`src/rtl/spi_xfer_arbiter_pkg.sv`:
```
// Shared types for the SPI transfer arbiter: FSM encoding, timeout counter width
// and SPI_CR1 enable-bit positions.
package spi_xfer_arbiter_pkg;

    typedef enum logic [2:0] {
        S_IDLE     = 3'd0,
        S_GRANT    = 3'd1,
        S_START    = 3'd2,
        S_WAIT_ACK = 3'd3,
        S_BUSY     = 3'd4,
        S_DONE     = 3'd5
    } state_t;

    localparam int TMO_W     = 16;
    localparam int CR1_SPE   = 7;
    localparam int CR1_MTSR  = 6;

    // Arbiter runs only while the SPI block is enabled and configured as master.
    function automatic logic cr1_enable(input logic [7:0] cr1);
        return cr1[CR1_SPE] && cr1[CR1_MTSR];
    endfunction

endpackage

```
`src/rtl/spi_xfer_arbiter_if.sv`:
```
// Requester-side and spi_master-side signals of the transfer arbiter.
// slave = arbiter view, master = requesters plus spi_master view.
interface spi_xfer_arbiter_if #(
    parameter int NUM_REQ = 4,
    parameter int IDX_W   = 2,
    parameter int DATA_W  = 8
);
    logic                      enable_in;
    logic [NUM_REQ-1:0]        req_in;
    logic [NUM_REQ*DATA_W-1:0] tx_data_in;
    logic [NUM_REQ-1:0]        gnt_out;
    logic [NUM_REQ-1:0]        done_out;
    logic [DATA_W-1:0]         rx_data_out;
    logic                      err_out;
    logic [IDX_W-1:0]          err_id_out;
    logic                      busy_out;
    logic [IDX_W-1:0]          cs_sel_out;
    logic                      m_new_tx_out;
    logic [DATA_W-1:0]         m_tx_data_out;
    logic                      m_finished_in;
    logic [DATA_W-1:0]         m_rx_data_in;

    modport slave (
        input  enable_in, req_in, tx_data_in, m_finished_in, m_rx_data_in,
        output gnt_out, done_out, rx_data_out, err_out, err_id_out, busy_out,
               cs_sel_out, m_new_tx_out, m_tx_data_out
    );

    modport master (
        output enable_in, req_in, tx_data_in, m_finished_in, m_rx_data_in,
        input  gnt_out, done_out, rx_data_out, err_out, err_id_out, busy_out,
               cs_sel_out, m_new_tx_out, m_tx_data_out
    );

endinterface

```
`src/rtl/spi_xfer_arbiter_rr_pick.sv`:
```
// Combinational round-robin picker: first set request at or after ptr, wrapping.
module spi_xfer_arbiter_rr_pick #(
    parameter int N     = 4,
    parameter int IDX_W = 2
) (
    input  logic [N-1:0]     i_req,
    input  logic [IDX_W-1:0] i_ptr,
    output logic [IDX_W-1:0] o_idx,
    output logic             o_valid
);
    int               w_k;
    logic [IDX_W-1:0] w_kidx;

    always_comb begin
        o_idx   = '0;
        o_valid = 1'b0;
        w_k     = 0;
        w_kidx  = '0;
        // Scan farthest offset first so the nearest requester overwrites it.
        for (int off = N - 1; off >= 0; off--) begin
            w_k = int'(i_ptr) + off;
            if (w_k >= N) w_k = w_k - N;
            w_kidx = IDX_W'(w_k);
            if (i_req[w_kidx]) begin
                o_idx   = w_kidx;
                o_valid = 1'b1;
            end
        end
    end

endmodule

```
`src/rtl/spi_xfer_arbiter.sv`:
```
// Round-robin arbiter sharing one spi_master byte engine between NUM_REQ requesters.
// Abort on timeout or enable drop; done_out and m_new_tx_out decode from the state.
module spi_xfer_arbiter
    import spi_xfer_arbiter_pkg::*;
#(
    parameter int NUM_REQ     = 4,
    parameter int IDX_W       = 2,
    parameter int DATA_W      = 8,
    parameter int TIMEOUT_CYC = 1024
) (
    input  logic              clk_in,
    input  logic              rst_in,
    spi_xfer_arbiter_if.slave bus
);
    state_t             r_state, w_state_nxt;
    logic [IDX_W-1:0]   r_ptr, r_idx, r_cs_sel, r_err_id, w_pick_idx, w_idx_inc;
    logic               w_pick_valid, w_abort, w_tmo_hit, r_err, r_busy;
    logic [TMO_W-1:0]   r_tmo_cnt;
    logic [NUM_REQ-1:0] r_gnt;
    logic [DATA_W-1:0]  r_rx, r_m_tx, w_tx_sel;

    spi_xfer_arbiter_rr_pick #(.N(NUM_REQ), .IDX_W(IDX_W)) u_rr_pick (
        .i_req   (bus.req_in),
        .i_ptr   (r_ptr),
        .o_idx   (w_pick_idx),
        .o_valid (w_pick_valid)
    );

    assign w_tmo_hit = (r_tmo_cnt == TMO_W'(TIMEOUT_CYC - 1));
    assign w_idx_inc = (r_idx == IDX_W'(NUM_REQ - 1)) ? '0 : r_idx + IDX_W'(1);

    always_comb begin
        w_tx_sel = '0;
        for (int i = 0; i < NUM_REQ; i++)
            if (w_pick_idx == IDX_W'(i)) w_tx_sel = bus.tx_data_in[i*DATA_W +: DATA_W];
    end

    always_ff @(posedge clk_in or posedge rst_in) begin
        if (rst_in) r_state <= S_IDLE;
        else        r_state <= w_state_nxt;
    end

    always_comb begin
        w_state_nxt = r_state;
        w_abort     = 1'b0;
        case (r_state)
            S_IDLE:     if (bus.enable_in && w_pick_valid) w_state_nxt = S_GRANT;
            S_GRANT:    if (!bus.enable_in) w_abort = 1'b1; else w_state_nxt = S_START;
            S_START:    if (!bus.enable_in) w_abort = 1'b1; else w_state_nxt = S_WAIT_ACK;
            S_WAIT_ACK: begin
                if (!bus.enable_in)          w_abort = 1'b1;
                else if (!bus.m_finished_in) w_state_nxt = S_BUSY;
                else if (w_tmo_hit)          w_abort = 1'b1;
            end
            S_BUSY: begin
                if (!bus.enable_in)         w_abort = 1'b1;
                else if (bus.m_finished_in) w_state_nxt = S_DONE;
                else if (w_tmo_hit)         w_abort = 1'b1;
            end
            S_DONE:     w_state_nxt = S_IDLE;
            default:    w_state_nxt = S_IDLE;
        endcase
        if (w_abort) w_state_nxt = S_IDLE;
    end

    always_ff @(posedge clk_in or posedge rst_in) begin
        if (rst_in) begin
            r_ptr     <= '0;
            r_idx     <= '0;
            r_cs_sel  <= '0;
            r_err_id  <= '0;
            r_err     <= 1'b0;
            r_busy    <= 1'b0;
            r_tmo_cnt <= '0;
            r_gnt     <= '0;
            r_rx      <= '0;
            r_m_tx    <= '0;
        end else begin
            r_err  <= 1'b0;
            r_busy <= (w_state_nxt != S_IDLE);
            if (r_state == S_START)
                r_tmo_cnt <= '0;
            else if (r_state == S_WAIT_ACK || r_state == S_BUSY)
                r_tmo_cnt <= r_tmo_cnt + TMO_W'(1);
            if (r_state == S_IDLE && w_state_nxt == S_GRANT) begin
                r_idx    <= w_pick_idx;
                r_cs_sel <= w_pick_idx;
                r_gnt    <= NUM_REQ'(1) << w_pick_idx;
                r_m_tx   <= w_tx_sel;
            end
            if (r_state == S_BUSY && w_state_nxt == S_DONE)
                r_rx <= bus.m_rx_data_in;
            if (w_abort) begin
                r_err    <= 1'b1;
                r_err_id <= r_idx;
                r_gnt    <= '0;
                r_ptr    <= w_idx_inc;
            end
            if (r_state == S_DONE) begin
                r_gnt <= '0;
                r_ptr <= w_idx_inc;
            end
        end
    end

    assign bus.gnt_out       = r_gnt;
    assign bus.done_out      = (r_state == S_DONE) ? r_gnt : '0;
    assign bus.rx_data_out   = r_rx;
    assign bus.err_out       = r_err;
    assign bus.err_id_out    = r_err_id;
    assign bus.busy_out      = r_busy;
    assign bus.cs_sel_out    = r_cs_sel;
    assign bus.m_new_tx_out  = (r_state == S_START);
    assign bus.m_tx_data_out = r_m_tx;

endmodule

```
`src/flat_wrapper.sv`:
```
// flat-port wrapper written by rule: the top's interface ports become plain ports
module spi_xfer_arbiter_flat import spi_xfer_arbiter_pkg::*;
#(
    parameter int NUM_REQ     = 4,
    parameter int IDX_W       = 2,
    parameter int DATA_W      = 8,
    parameter int TIMEOUT_CYC = 1024
)
  (clk_in, rst_in, bus_enable_in, bus_req_in, bus_tx_data_in, bus_m_finished_in, bus_m_rx_data_in, bus_gnt_out, bus_done_out, bus_rx_data_out, bus_err_out, bus_err_id_out, bus_busy_out, bus_cs_sel_out, bus_m_new_tx_out, bus_m_tx_data_out);
  spi_xfer_arbiter_if #(.NUM_REQ(NUM_REQ), .IDX_W(IDX_W), .DATA_W(DATA_W)) bus_i ();
  input  logic clk_in;
  input  logic rst_in;
  input wire logic [$bits(bus_i.enable_in)-1:0] bus_enable_in;
  input wire logic [$bits(bus_i.req_in)-1:0] bus_req_in;
  input wire logic [$bits(bus_i.tx_data_in)-1:0] bus_tx_data_in;
  input wire logic [$bits(bus_i.m_finished_in)-1:0] bus_m_finished_in;
  input wire logic [$bits(bus_i.m_rx_data_in)-1:0] bus_m_rx_data_in;
  output wire logic [$bits(bus_i.gnt_out)-1:0] bus_gnt_out;
  output wire logic [$bits(bus_i.done_out)-1:0] bus_done_out;
  output wire logic [$bits(bus_i.rx_data_out)-1:0] bus_rx_data_out;
  output wire logic [$bits(bus_i.err_out)-1:0] bus_err_out;
  output wire logic [$bits(bus_i.err_id_out)-1:0] bus_err_id_out;
  output wire logic [$bits(bus_i.busy_out)-1:0] bus_busy_out;
  output wire logic [$bits(bus_i.cs_sel_out)-1:0] bus_cs_sel_out;
  output wire logic [$bits(bus_i.m_new_tx_out)-1:0] bus_m_new_tx_out;
  output wire logic [$bits(bus_i.m_tx_data_out)-1:0] bus_m_tx_data_out;
  assign bus_i.enable_in = bus_enable_in;
  assign bus_i.req_in = bus_req_in;
  assign bus_i.tx_data_in = bus_tx_data_in;
  assign bus_i.m_finished_in = bus_m_finished_in;
  assign bus_i.m_rx_data_in = bus_m_rx_data_in;
  assign bus_gnt_out = bus_i.gnt_out;
  assign bus_done_out = bus_i.done_out;
  assign bus_rx_data_out = bus_i.rx_data_out;
  assign bus_err_out = bus_i.err_out;
  assign bus_err_id_out = bus_i.err_id_out;
  assign bus_busy_out = bus_i.busy_out;
  assign bus_cs_sel_out = bus_i.cs_sel_out;
  assign bus_m_new_tx_out = bus_i.m_new_tx_out;
  assign bus_m_tx_data_out = bus_i.m_tx_data_out;
  spi_xfer_arbiter #(.NUM_REQ(NUM_REQ), .IDX_W(IDX_W), .DATA_W(DATA_W), .TIMEOUT_CYC(TIMEOUT_CYC)) u_core (.clk_in(clk_in), .rst_in(rst_in), .bus(bus_i));
endmodule
```
`config.mk`:
```
export PLATFORM = asap7
export DESIGN_NAME = spi_xfer_arbiter_flat
export DESIGN_NICKNAME = d
export VERILOG_FILES = /design/src/rtl/spi_xfer_arbiter_pkg.sv /design/src/rtl/spi_xfer_arbiter_if.sv /design/src/rtl/spi_xfer_arbiter_rr_pick.sv /design/src/rtl/spi_xfer_arbiter.sv /design/src/flat_wrapper.sv
export SDC_FILE = /design/constraint.sdc
export NUM_CORES = 1
export LEC_CHECK = 0
export BUFFER_PORTS_ARGS = -buffer_cell BUFx4_ASAP7_75t_R
export CAP_MARGIN = 40
export CORE_MARGIN = 1
export CORE_UTILIZATION = 50
export CORNER = WC
export CTS_CLUSTER_SIZE = 40
export DETAILED_ROUTE_END_ITERATION = 8
export PLACE_DENSITY = 0.82
export SLEW_MARGIN = 0
export SYNTH_ARGS = -nofsm -noshare
export SYNTH_HDL_FRONTEND = slang
export SYNTH_SLANG_ARGS = --single-unit
```
`constraint.sdc`:
```
# times in ps, capacitances in fF
create_clock -name clk_in -period 400 [get_ports clk_in]
set_input_delay 80 -clock clk_in [delete_from_list [all_inputs] [get_ports clk_in]]
set_output_delay 80 -clock clk_in [all_outputs]
set_load 2 [all_outputs]
```
==> metrics.yaml <==
run_status:
  status: "finished, violations left"
  violations: "setup timing"
finish:
  n_antenna_cell: 0
  stdcell_area_sq_um: 64.8
  fill_cells: 392
  syn2layout_area_growth_pct: 44.3
  drive_gt1_share_pct: 51.1
  post-route-util_pct: 74.7
  layout_commonest_cell: "BUFx4"
  final_cell_mix: "BUFx4, DFFASRHQNx1, TIEHIx1"
  nets: 554
routing:
  wl_m3_microns: 543
  drt-initial-drc-count: 50
  vias: 3664
  antenna_left: 0
  wirelength_microns: 1030
  viasPerCell: 6.37
  drcViolationCount: 0
  drt-pass1-iter-count: 4
  m4_length_microns: 122
  m2_length_microns: 327
  wl_per_cell_microns: 1.78
  maxUsedRoutingLayer: "M5"
critical_path:
  crit_arrival_ps: 379
  critPathMaxFanout: 7
  cp-start-kind: "register"
  cp_slowest_stage_delay_ps: 103
  required_ps: 320
  r2r_cells: 7
  cp_cell_sequence: "BUFx3 > INVx2 > OR3x2 > NOR2x1 > BUFx6f"
  worst-path-buf-inv: 3
  endpoint_kind: "primary output"
  crit_family: "flip-flops"
  reg2reg_to: "u_core.r_ptr[0]"
  cp_slowest_cell: "DFFASRHQNx1"
  rr_startpoint: "u_core.r_state[0]"
  crit_type: "reg2out"
  reg2reg_setup_slack_ps: -28
die:
  fp-row-count: 34
  ios: 79
  start_util_pct: 51.8
  die_x_microns: 11.5
  fp.dieH_microns: 11.5
  coreArea_sq_um: 86.8
  dieArea_sq_um: 132
logic_synthesis:
  synth_seq_cells: 47
  yosysSeqAreaShare_pct: 39.7
  syn_avg_cell_area_sq_um: 0.142
  syn-cell-area_sq_um: 44.9
  syn_inst: 317
  ys_types: 35
  yosys_warnings: 1
global_routing:
  grt_first_pass_wirelength_microns: 1540
  grt_pass1_vias: 3469
  grt-ovfl-total: 0
  track_usage_pct: 8.72
  grt_max_degree: 25
clocking:
  cts.clk_slew.worst_paths_ps: 73
  cts_root_buf: "BUFx2"
  cts_buffers: 5
  cts_tree: "built"
  clock_tree.buffer_depth: 2
  clk_latency_ps: 88
  cts.sinks: 47
  ctsHtreeMaxLevel: 2
timing:
  finClkSkew_ps: 11.7
  finalCritPeriodShare_pct: 115
  tightestPinTransition_ps: 159
  max_freq_ghz: 2.18
  timing.final.ws_setup_ps: -58.5
  hold_violations: 0
  drv_slew: 0
  slew_headroom_pct: 50.4
  rsz0062_at_grt: "true"
  layout_min_cycle_time_ps: 458
  setup_viol: 32
min_path:
  min_path_cells: 2
  hp-class: "in2reg"
  min_to: "u_core.bus.rx_data_out[7]"
  hold_start: "bus_m_rx_data_in[7]"
power_and_ir_drop:
  vdd_ir_drop_max_v: 0.00315
  power.density_mw_per_mm2: 8770
  power_leakage_nw: 787
  finalPower_uw: 568
placement:
  dpl-instance-area_sq_um: 58.9
  hpwl_microns: 742
  place.gp.congestion: 0.558
  port-buffer-count: 78
  dp_slack_ps: -14.5
flow_run:
  max_cap_violations: 0
-- routing by layer --
metal / vias to the layer above / track usage [%]
M7: - / 0
M6: 0 / 0
M5: 0 / 2.21
M4: 37 / 3.91
M3: 237 / 19.1
M2: 1949 / 17.1
M1: 1441 / -
-- synthesized netlist by cell type --
master	instances	area (sq um)
INVx1	48	2.10
DFFASRHQNx1	47	17.8
AND2x2	26	2.27
AND4x1	22	2.25
AO21x1	21	1.84
OA21x2	21	2.14
OR3x1	14	1.22
AND3x1	13	1.14
NAND2x1	12	1.05
BUFx2	11	0.802
AO211x2	8	1.87
NOR2x1	7	0.612
AO221x1	6	0.875
OAI21x1	6	0.700
AO31x2	5	1.17
OA211x2	5	0.583
OA31x2	5	1.09
OR4x1	5	0.510
XOR2x2	5	0.802
BUFx6f	4	0.583
AOI211x1	3	0.525
BUFx3	3	0.262
XNOR2x2	3	0.481
AO22x1	2	0.262
AOI221x1	2	0.408
NAND3x1	2	0.321
OR2x2	2	0.175
OR5x1	2	0.233
AND3x2	1	0.102
AOI21x1	1	0.117
NAND2x2	1	0.146
NOR3x1	1	0.160
OA33x2	1	0.146
OR3x2	1	0.102
TIEHIx1	1	0.0437
-- sequential cells by signal, indices dropped and copies added, names as in the netlist --
name	cells
u_core.r_ptr	2
u_core.bus.busy_out	1
u_core.bus.err_out	1
u_core.r_state	3
u_core.r_tmo_cnt	16
u_core.bus.rx_data_out	8
u_core.r_idx	2
u_core.bus.err_id_out	2
u_core.bus.gnt_out	4
u_core.bus.m_tx_data_out	8
-- how the worst max path moves through the flow --
stage	from	endpoint	cells past startpoint
6_report	u_core.r_state[1]	bus_done_out[0]	5
4_1_cts	u_core.r_state[2]	bus_done_out[1]	4
2_1_floorplan	u_core.r_tmo_cnt[1]	u_core.r_tmo_cnt[12]	5
3_5_place_dp	u_core.r_tmo_cnt[6]	u_core.r_ptr[0]	5
5_1_grt	u_core.r_state[1]	bus_done_out[2]	5
3_3_place_gp	u_core.r_ptr[1]	u_core.bus.m_tx_data_out[0]	5
-- stage by stage --
step           cells  setup TNS (ps)  hold WS, ps
2_1_floorplan    363            -402         81.1
3_3_place_gp     532           -63.5          102
3_5_place_dp     532            -123          104
4_1_cts          553            -608         22.8
5_1_grt          575            -975         12.9
6_report         575            -658         21.6
-- power breakdown --
part	total, mW	internal [mW]	leakage (nW)	switching (mW)
clock network	0.0558	0.0192	11.2	0.0366
registers	0.156	0.138	104	0.0179
logic	0.356	0.202	672	0.154
-- area by class of cell --
cell class / instances / area [sq um] / area share (%)
clock inverters: 2 / 0.190 / 0.292
multi-input cells: 204 / 24.6 / 37.9
repair buffers: 153 / 15.5 / 23.9
flip-flops and latches: 47 / 17.8 / 27.5
well taps: 68 / 1.98 / 3.06
inverters: 48 / 2.17 / 3.35
tie cells: 47 / 2.06 / 3.17
clock buffers: 6 / 0.539 / 0.832
-- logic make-up (layout without fill, tap and decap cells) --
logic type	count (synthesis)	in the layout	synth area share, %
xor gates and xnor gates	8	8	2.86
buffers and inverters	66	209	8.34
AOI/OAI and AO/OA	86	86	26.1
and+or+nand+nor	109	110	22.9
DFF	47	47	39.7
other	1	47	0.0974
-- timing repair --
item / in CTS / in global routing
cloned: 1 / 3
hold buffers: 0 / 0
setup buffers: 12 / 20
resized for setup: 21 / 48
endpoints found under the hold margin: 0 / 0
endpoints found under the setup margin: 26 / 42
pin swaps: 13 / 23
(Power assumes the default switching activity.)
